===== src/rtl/nonogram_stream_parser.sv =====
// nonogram_stream_parser: turns the host nonogram constraint byte stream into clause-literal BRAM writes.
// Ports:
//   clk, rst                              clock, synchronous active-low reset
//   byte_in, valid_in, ready_in           incoming byte stream handshake
//   wr_valid, wr_ready, wr_addr, wr_data  constraint BRAM write port
//   n, m, dims_valid                      board rows/columns once the header is accepted
//   board_done                            board parsed without error
//   error, error_code                     sticky protocol error and its first cause
module nonogram_stream_parser #(
    parameter int DIM_W    = 12,
    parameter int ASSIGN_W = 13,
    parameter int ADDR_W   = 26
) (
    input  logic                clk,
    input  logic                rst,
    input  logic [7:0]          byte_in,
    input  logic                valid_in,
    output logic                ready_in,
    output logic                wr_valid,
    input  logic                wr_ready,
    output logic [ADDR_W-1:0]   wr_addr,
    output logic [ASSIGN_W-1:0] wr_data,
    output logic [DIM_W-1:0]    n,
    output logic [DIM_W-1:0]    m,
    output logic                dims_valid,
    output logic                board_done,
    output logic                error,
    output logic [2:0]          error_code
);
    localparam logic [2:0] S_IDLE = 3'd0, S_HDR_M = 3'd1, S_BODY = 3'd2, S_DONE = 3'd3, S_ERROR = 3'd4;
    localparam logic [2:0] F_START_BOARD = 3'b111, F_START_LINE = 3'b110, F_AND = 3'b101;
    localparam logic [2:0] F_OR = 3'b010, F_END_LINE = 3'b001, F_END_BOARD = 3'b000;
    // Wide enough to hold DEPTH itself and row_base + stride without wrapping.
    localparam int AW = (ADDR_W > DIM_W ? ADDR_W : DIM_W) + 2;
    localparam logic [AW-1:0] DEPTH = AW'(1) << ADDR_W;

    logic [2:0]          state;
    logic                phase;
    logic [7:0]          hi_byte;
    logic [DIM_W:0]      stride, col, line_index;
    logic [ADDR_W-1:0]   row_base;
    logic                line_open;
    logic                word_done;
    logic [2:0]          flag;
    logic [12:0]         payload;
    logic [DIM_W-1:0]    new_m;
    logic [DIM_W:0]      new_stride;
    logic [AW-1:0]       rb_next;
    logic [2:0]          err;
    logic                wr;
    logic [ADDR_W-1:0]   addr;
    logic [ASSIGN_W-1:0] data;

    assign ready_in   = !wr_valid || wr_ready;
    // The low byte completes the word and is decoded straight off byte_in.
    assign word_done  = valid_in && ready_in && phase;
    assign flag       = hi_byte[7:5];
    assign payload    = {hi_byte[4:0], byte_in};
    assign new_m      = payload[DIM_W-1:0];
    assign new_stride = {1'b0, (n > new_m) ? n : new_m} + (DIM_W+1)'(1);
    assign rb_next    = AW'(row_base) + AW'(stride);

    // Decode the completing word into an error cause (0 = none) and an optional write.
    always_comb begin
        err  = 3'd0;
        wr   = 1'b0;
        addr = row_base;
        data = ASSIGN_W'(line_index);
        if (word_done && state == S_HDR_M) begin
            if (flag != F_START_BOARD)
                err = 3'd4;
            else if (n == '0 || new_m == '0 || AW'(new_stride) > DEPTH)
                err = 3'd1;
        end else if (word_done && state == S_BODY) begin
            case (flag)
                F_START_LINE: if (line_open) err = 3'd5; else wr = 1'b1;
                F_AND: begin
                    if (!line_open)
                        err = 3'd5;
                    else if (col == stride)
                        err = 3'd2;
                    else begin
                        wr   = 1'b1;
                        addr = row_base + ADDR_W'(col);
                        data = payload[ASSIGN_W-1:0];
                    end
                end
                F_OR: begin
                    if (!line_open)
                        err = 3'd5;
                    else if (rb_next >= DEPTH)
                        err = 3'd3;
                    else begin
                        wr   = 1'b1;
                        addr = rb_next[ADDR_W-1:0];
                    end
                end
                F_END_LINE: err = !line_open ? 3'd5 : (rb_next >= DEPTH) ? 3'd3 : 3'd0;
                F_END_BOARD: err = (line_open || line_index != ({1'b0, n} + {1'b0, m})) ? 3'd6 : 3'd0;
                F_START_BOARD: err = 3'd0;
                default: err = 3'd4;
            endcase
        end
    end

    always_ff @(posedge clk) begin
        if (!rst) begin
            state      <= S_IDLE;
            phase      <= 1'b0;
            hi_byte    <= '0;
            stride     <= '0;
            col        <= '0;
            line_index <= '0;
            row_base   <= '0;
            line_open  <= 1'b0;
            wr_valid   <= 1'b0;
            wr_addr    <= '0;
            wr_data    <= '0;
            n          <= '0;
            m          <= '0;
            dims_valid <= 1'b0;
            board_done <= 1'b0;
            error      <= 1'b0;
            error_code <= 3'd0;
        end else begin
            if (valid_in && ready_in) begin
                phase   <= !phase;
                hi_byte <= byte_in;
            end
            if (wr) begin
                wr_valid <= 1'b1;
                wr_addr  <= addr;
                wr_data  <= data;
            end else if (wr_ready)
                wr_valid <= 1'b0;
            if (err != 3'd0) begin
                state      <= S_ERROR;
                error      <= 1'b1;
                error_code <= err;
            end else if (word_done && flag == F_START_BOARD && state != S_HDR_M) begin
                // Start (or resync to) a new board from any state.
                n          <= payload[DIM_W-1:0];
                board_done <= 1'b0;
                dims_valid <= 1'b0;
                error      <= 1'b0;
                error_code <= 3'd0;
                line_index <= '0;
                state      <= S_HDR_M;
            end else if (word_done && state == S_HDR_M) begin
                m          <= new_m;
                stride     <= new_stride;
                dims_valid <= 1'b1;
                row_base   <= '0;
                col        <= '0;
                line_open  <= 1'b0;
                state      <= S_BODY;
            end else if (word_done && state == S_BODY) begin
                case (flag)
                    F_START_LINE: begin
                        col       <= (DIM_W+1)'(1);
                        line_open <= 1'b1;
                    end
                    F_AND: col <= col + (DIM_W+1)'(1);
                    F_OR: begin
                        row_base <= rb_next[ADDR_W-1:0];
                        col      <= (DIM_W+1)'(1);
                    end
                    F_END_LINE: begin
                        row_base   <= rb_next[ADDR_W-1:0];
                        col        <= '0;
                        line_index <= line_index + (DIM_W+1)'(1);
                        line_open  <= 1'b0;
                    end
                    F_END_BOARD: begin
                        board_done <= 1'b1;
                        state      <= S_DONE;
                    end
                    default: ;
                endcase
            end
        end
    end
endmodule


===== config.mk =====
export PLATFORM = asap7
export DESIGN_NAME = nonogram_stream_parser
export DESIGN_NICKNAME = d
export VERILOG_FILES = /design/src/rtl/nonogram_stream_parser.sv
export SDC_FILE = /design/constraint.sdc
export NUM_CORES = 1
export LEC_CHECK = 0
export ABC_AREA = 0
export ABC_CLOCK_PERIOD_IN_PS = 1340
export BUFFER_PORTS_ARGS = -buffer_cell BUFx2_ASAP7_75t_R
export CELL_PAD_IN_SITES_DETAIL_PLACEMENT = 0
export CELL_PAD_IN_SITES_GLOBAL_PLACEMENT = 1
export CORE_ASPECT_RATIO = 0.8
export CORE_MARGIN = 1.2
export CORE_UTILIZATION = 50
export CORNER = TC
export CTS_BUF_LIST = BUFx8_ASAP7_75t_R
export CTS_CLUSTER_DIAMETER = 40
export CTS_CLUSTER_SIZE = 16
export DETAILED_ROUTE_END_ITERATION = 12
export GPL_TIMING_DRIVEN = 0
export PLACE_DENSITY_LB_ADDON = 0.1
export SLEW_MARGIN = 0
export SYNTH_ARGS = -nofsm -noshare
export SYNTH_HDL_FRONTEND = slang
export SYNTH_SLANG_ARGS = --single-unit

===== constraint.sdc =====
# times in ps, capacitances in fF
create_clock -name clk -period 1340 [get_ports clk]
set_input_delay 268 -clock clk [delete_from_list [all_inputs] [get_ports clk]]
set_output_delay 268 -clock clk [all_outputs]
set_load 0.5 [all_outputs]

==> flow_summary.yaml, run 1 <==
layout:
  drive_gt1_share_pct: 42.86
  postLayoutCoreUtil_pct: 54.96
  final_nets: 1571
  area_growth_pct: 7.569
  instances_no_fill: 1690
  antennaDiodeCount: 0
  design_area_sq_um: 189.2
worst_setup_path:
  slowest_delay_ps: 47
  critical_path.max_fanout: 10
  crit_slowest_cell: "OR5x1"
  crit_type: "in2reg"
  required_ps: 1391
  crit_path_end_kind: "flip-flop"
  crit_chain: "BUFx2, BUFx2, OR4x1, OR5x1, OA21x2, OR3x1, OA211x2, BUFx6f, NAND3x2, BUFx3, AND2x2, OA21x2"
  startpoint_type: "input port"
  cp.arrival_ps: 669
timing:
  fin_crit_sh_pct: 46.16
  finalMaxSlewViolations: 0
  fin_skew_ps: 6.298
  max_slew.worst_pin.slew_ps: 100.1
  whs_ps: 57.95
  hold_viol_final: 0
  fmax_mhz: 1617
  tns_ps: 0
  relSlewSlack_pct: 68.72
  rsz0062_at_grt: "no"
  setup_viol: 0
  period_minus_slack_ps: 618.5
clocking:
  clock-sinks: 148
  clockRootBuffer: "BUFx8"
  post_cts_resized: 0
  clkLatencyLatePin_ps: 67
  path_clk_slew_ps: 17
  clock_path_buffers: 2
  htree_levels: 4
  post-cts-setup-buffers: 0
  numCtsBuffers: 17
  cts_tree: "built"
  hold_buffers: 0
floorplan:
  die_h_um: 19.17
  start_util_pct: 51.10
  core_sq_um: 344.2
  fp-row-count: 61
  die_area_sq_um: 448.1
  die_w_um: 23.37
  io_pins: 83
logic_synthesis:
  syn_area_per_cell_sq_um: 0.1205
  yosysUniqueCellTypes: 54
  synth_fp_nets: 1476
  synth_seq_cells: 148
  synth_async_sr_flop_share_pct: 0
  syn_inst: 1460
  synth_seq_area_share_pct: 24.54
  yosysWarningCount: 1
  synth_flop_cell: "DFFHQNx1"
  syn_area_sq_um: 175.9
drt:
  drc: 0
  routed_wl_um: 5018
  wl_m2_um: 2102
  firstDrtPassIters: 4
  wl_m4_um: 702
  wl_per_cell_um: 2.969
  wl_m3_um: 2146
  ant_nets: 0
  route.vias.total: 14800
  drt-initial-drc-count: 313
  avgViaCountPerCell: 8.757
grt:
  grt_overflow: 0
  grt_usage_pct: 13.21
  grt_max_degree: 17
  grt_pass1_wl_um: 7264
  grt_pass1_vias: 12290
pwr:
  p_per_area_mw_per_mm2: 1351
  p_leak_nw: 205.0
  vdd_drop_max_uv: 1219
min_path:
  hold_path_class: "reg2reg"
place:
  gp_routability_congestion: 0.6125
  dpl_cell_area_sq_um: 185.0
  place_hpwl_um: 3857
  dpl.cell_count: 1658
  io_buffer_count: 76
job:
  maxCapViolCount: 0
status:
  status: "completed"
path summary, 6_finish.rpt:
path,slack (ps),startpoint,end,cells past startpoint
min,58,wr_addr[16],wr_addr[16],1
max reg2reg,772,n[1],row_base[4],14
max,721,byte_in[1],row_base[6],12
min reg2reg,58,wr_addr[16],wr_addr[16],1
synthesized netlist by cell type (7+ instances only):
library cell	n	area (sq um)
AO32x1	31	3.616
NAND2x1	63	5.511
AOI21x1	19	2.216
AO32x2	7	0.9185
DFFHQNx1	148	43.16
BUFx3	21	1.837
OA211x2	98	11.43
XNOR2x2	83	13.31
INVx1	159	6.955
XOR2x2	28	4.491
OAI21x1	28	3.266
AOI22x1	10	1.458
BUFx6f	7	1.021
AO221x1	27	3.937
OR3x1	67	5.861
AND2x2	47	4.112
AOI211x1	11	1.925
AO21x1	118	10.32
OR5x1	7	0.8165
AND4x1	28	2.858
OA21x2	53	5.409
OA22x2	11	1.604
AND3x1	68	5.949
NOR2x1	41	3.587
OR2x2	50	4.374
BUFx2	107	7.800
AND5x1	13	1.516
MAJx2	23	3.018
OR4x1	22	2.245
state kept, by name (all words and copies together), names as in the netlist, 8 cells and up:
register / cells
wr_data: 13
line_index: 13
wr_addr: 26
m: 12
stride: 13
n: 12
hi_byte: 8
row_base: 26
col: 13
placed cells by master, fill, tap and decap left out, types with 10 or more instances in the layout:
| cell type | count |
|---|---|
| OA22x2 | 11 |
| OR2x2 | 50 |
| AND3x1 | 68 |
| AND2x2 | 47 |
| MAJx2 | 23 |
| AO221x1 | 27 |
| BUFx2 | 183 |
| OR4x1 | 22 |
| AOI22x1 | 10 |
| AND5x1 | 13 |
| NAND2x1 | 63 |
| OR3x1 | 67 |
| OAI21x1 | 28 |
| AOI21x1 | 19 |
| XNOR2x2 | 83 |
| XOR2x2 | 28 |
| OA211x2 | 98 |
| NOR2x1 | 41 |
| BUFx3 | 21 |
| BUFx8 | 18 |
| INVx1 | 160 |
| AO21x1 | 118 |
| OA21x2 | 53 |
| DFFHQNx1 | 148 |
| AND4x1 | 28 |
| AO32x1 | 31 |
| AOI211x1 | 11 |
worst max-delay path, delay by kind of cell:
kind	cells	cell delay (ps)
AOI/OAI and AO/OA	3	91
and+or+nand+nor	5	184
buffers and inverters	4	116
layer usage:
metal / share of wire (%) / up-vias / GRT usage, %
M7: 0 / - / 0
M6: 0.12 / 0 / 0
M5: 1.2 / 3 / 1.584
M4: 14 / 84 / 4.896
M3: 43 / 1210 / 23.04
M2: 42 / 8153 / 35.39
M1: - / 5350 / -
cell type report:
cell class	count	area (sq um)
plain buffers	138	11.15
clock buffers	18	3.149
clock inverters	14	1.064
fillers	1878	155.0
inverters	161	7.071
multi-input cells	1013	114.5
flip-flops and latches	148	43.16
well taps	122	3.558
repair buffers	76	5.540
logic make-up (layout without fill, tap and decap cells):
kind of cell	after synthesis	count (layout)	share of synthesized area (%)
compound gates	445	445	29.40
xor+xnor	117	117	10.72
fa+ha+maj	27	27	2.180
buf+inv	299	407	10.36
flops	148	148	24.54
simple gates	424	424	22.80
power by group:
| group | internal (W) | switching [W] |
|---|---|---|
| Sequential | 0.000131 | 0.000000810 |
| Combinational | 0.00000732 | 0.0000112 |
| Clock | 0.0000495 | 0.0000552 |
| Total | 0.000188 | 0.0000672 |
stage by stage:
step           worst slack, ps  power (W)
2_1_floorplan            698.3  0.0001513
3_3_place_gp             657.0  0.0001553
3_5_place_dp             657.2  0.0001553
4_1_cts                  724.7  0.0002557
5_1_grt                  720.8  0.0002606
6_report                 721.5  0.0002556
(Power assumes the default switching activity.)
==> run 2, diff against run 1 <==
--- a/config.mk
+++ b/config.mk
@@ -6,7 +6,7 @@
 export NUM_CORES = 1
 export LEC_CHECK = 0
 export ABC_AREA = 0
-export ABC_CLOCK_PERIOD_IN_PS = 1340
+export ABC_CLOCK_PERIOD_IN_PS = 575
 export BUFFER_PORTS_ARGS = -buffer_cell BUFx2_ASAP7_75t_R
 export CELL_PAD_IN_SITES_DETAIL_PLACEMENT = 0
 export CELL_PAD_IN_SITES_GLOBAL_PLACEMENT = 1
==> constraint.sdc (replaced) <==
# times in ps, capacitances in fF
create_clock -name clk -period 575 [get_ports clk]
set_input_delay 115 -clock clk [delete_from_list [all_inputs] [get_ports clk]]
set_output_delay 115 -clock clk [all_outputs]
set_load 0.5 [all_outputs]
==> run 2 against run 1 <==
Sequential cell count unchanged. Via count unchanged. Non-clock buffer count unchanged. Design area about the same. First-iteration DRC count unchanged. Combinational power up 130%.
==> flow_summary.yaml, run 2 (same netlist as run 1, synthesis figures left out) <==
status:
  status: "completed"
layout:
  drive_gt1_share_pct: 42.92
  final_common_cell: "BUFx2"
  final_nets: 1571
  instances_no_fill: 1690
  antennaDiodeCount: 0
  most-common-layout-cells: "BUFx2, INVx1, DFFHQNx1"
  reg.largest.list: "row_base x26, wr_addr x26"
  area_growth_pct: 7.577
worst_setup_path:
  required_ps: 628
  crit_type: "reg2reg"
  cp.arrival_ps: 612
  crit_slowest_cell: "DFFHQNx1"
  startpoint_type: "flip-flop"
  cp_common_cell: "AO21x1"
  slowest_delay_ps: 68
  critical_path.max_fanout: 10
  crit_path_end_kind: "flip-flop"
  crit_chain: "INVx1, FAx1, MAJx2, AO21x1, AO221x1, AO21x2, AO21x1, BUFx3, NAND2x1, BUFx3, BUFx2, AO22x1, AO21x1, OA211x2"
timing:
  finalMaxSlewViolations: 0
  setup_viol: 0
  fmax_mhz: 1790
  fin_crit_sh_pct: 97.17
  tns_ps: 0
  hold_viol_final: 0
  rsz0062_at_grt: "no"
  max_slew.worst_pin.slew_ps: 100.1
  fin_skew_ps: 6.298
  period_minus_slack_ps: 558.7
  relSlewSlack_pct: 68.72
clocking:
  path_clk_slew_ps: 17
  post-cts-setup-buffers: 0
  htree_levels: 4
  cts_tree: "built"
  clockRootBuffer: "BUFx8"
  clock_path_buffers: 2
  numCtsBuffers: 17
  clock-sinks: 148
  clkLatencyLatePin_ps: 67
drt:
  wl_per_cell_um: 2.969
  route.vias.total: 14800
  avgViaCountPerCell: 8.757
  drt-initial-drc-count: 313
  drc: 0
  routed_wl_um: 5018
  firstDrtPassIters: 4
  ant_nets: 0
place:
  gp_routability_congestion: 0.6125
  place_hpwl_um: 3857
  dpl.cell_count: 1658
  io_buffer_count: 76
floorplan:
  die_area_sq_um: 448.1
  core_sq_um: 344.2
  die_w_um: 23.37
  io_pins: 83
  fp-row-count: 61
  start_util_pct: 51.10
  die_h_um: 19.17
pwr:
  clkPwrFrac_pct: 41.0
  switchingPower_w: 0.0001567
  p_sw_share_pct: 26.32
  vdd_drop_max_uv: 2840
  p_per_area_mw_per_mm2: 3147
  power_frac_seq_pct: 51.7
  pwr-share-comb_pct: 7.3
  p_leak_nw: 205.0
  p_int_w: 0.0004385
grt:
  grt_max_degree: 17
  grt_usage_pct: 13.21
  use_m4_pct: 4.896
  busiest_layer: "M2"
  grt_util_m2_pct: 35.39
  grt_use_m3_pct: 23.04
  grt_overflow: 0
  grt_pass1_vias: 12290
  grt_pass1_wl_um: 7264
job:
  maxCapViolCount: 0
min_path:
  hold_path_class: "reg2reg"
-- run 2: cell types whose count changed in the layout (fill, tap and decap cells not counted) --
| cell | delta |
|---|---|
| INVx2 | +1 |
| INVx1 | -1 |
-- run 2: stage by stage --
step	utilization [%]	setup WS [ps]	cell area [sq um]	hold slack (ps)	total power, W
after floorplan	-	71.86	175.9	56.28	0.0003523
after global placement	53.74	14.60	185.0	58.21	0.0003616
after detailed placement	53.74	12.77	185.0	58.25	0.0003617
after CTS	54.96	12.87	189.2	58.77	0.0005956
after global routing	54.97	4.697	189.2	61.43	0.0006070
final	54.97	16.28	189.2	57.95	0.0005954
-- run 2: cell type report --
class	instances	area (sq um)
clock inverters	14	1.064
well taps	122	3.558
multi-input cells	1013	114.5
fillers	1877	155.0
inverters	161	7.086
repair buffers	76	5.540
clock buffers	18	3.149
flip-flops and latches	148	43.16
plain buffers	138	11.15
-- run 2: metal layers --
layer  vias to the layer above  routed length (um)
M1                        5350                   -
M2                        8153                2102
M3                        1210                2146
M4                          84                 702
M5                           3                  59
M6                           0                   6
M7                           -                   0
-- run 2: power groups by stage --
stage	clock network [W]	logic [W]	registers, W
finish	0.000244	0.0000434	0.000308
global route	0.000255	0.0000446	0.000307
CTS	0.000245	0.0000427	0.000308
detailed placement	0	0.0000426	0.000319
global placement	0	0.0000424	0.000319
floorplan	0	0.0000336	0.000319
-- run 2: final timing paths --
kind	from	endpoint	slack [ps]	cells after the start
max	row_base[1]	wr_addr[22]	16	14
min	wr_addr[16]	wr_addr[16]	58	1
max reg2reg	row_base[1]	wr_addr[22]	16	14
min reg2reg	wr_addr[16]	wr_addr[16]	58	1
-- run 2: critical path: cells and delay by family (launching register included) --
| family | cells | cell delay [ps] |
|---|---|---|
| and+or+nand+nor | 1 | 29 |
| DFF | 1 | 68 |
| AOI/OAI and AO/OA | 7 | 215 |
| adders and majority gates | 2 | 75 |
| buffers and inverters | 4 | 152 |
-- run 2: timing repair --
item,CTS,global route
setup endpoints to repair,0,11
gates resized for setup,0,1
hold buffers,0,0
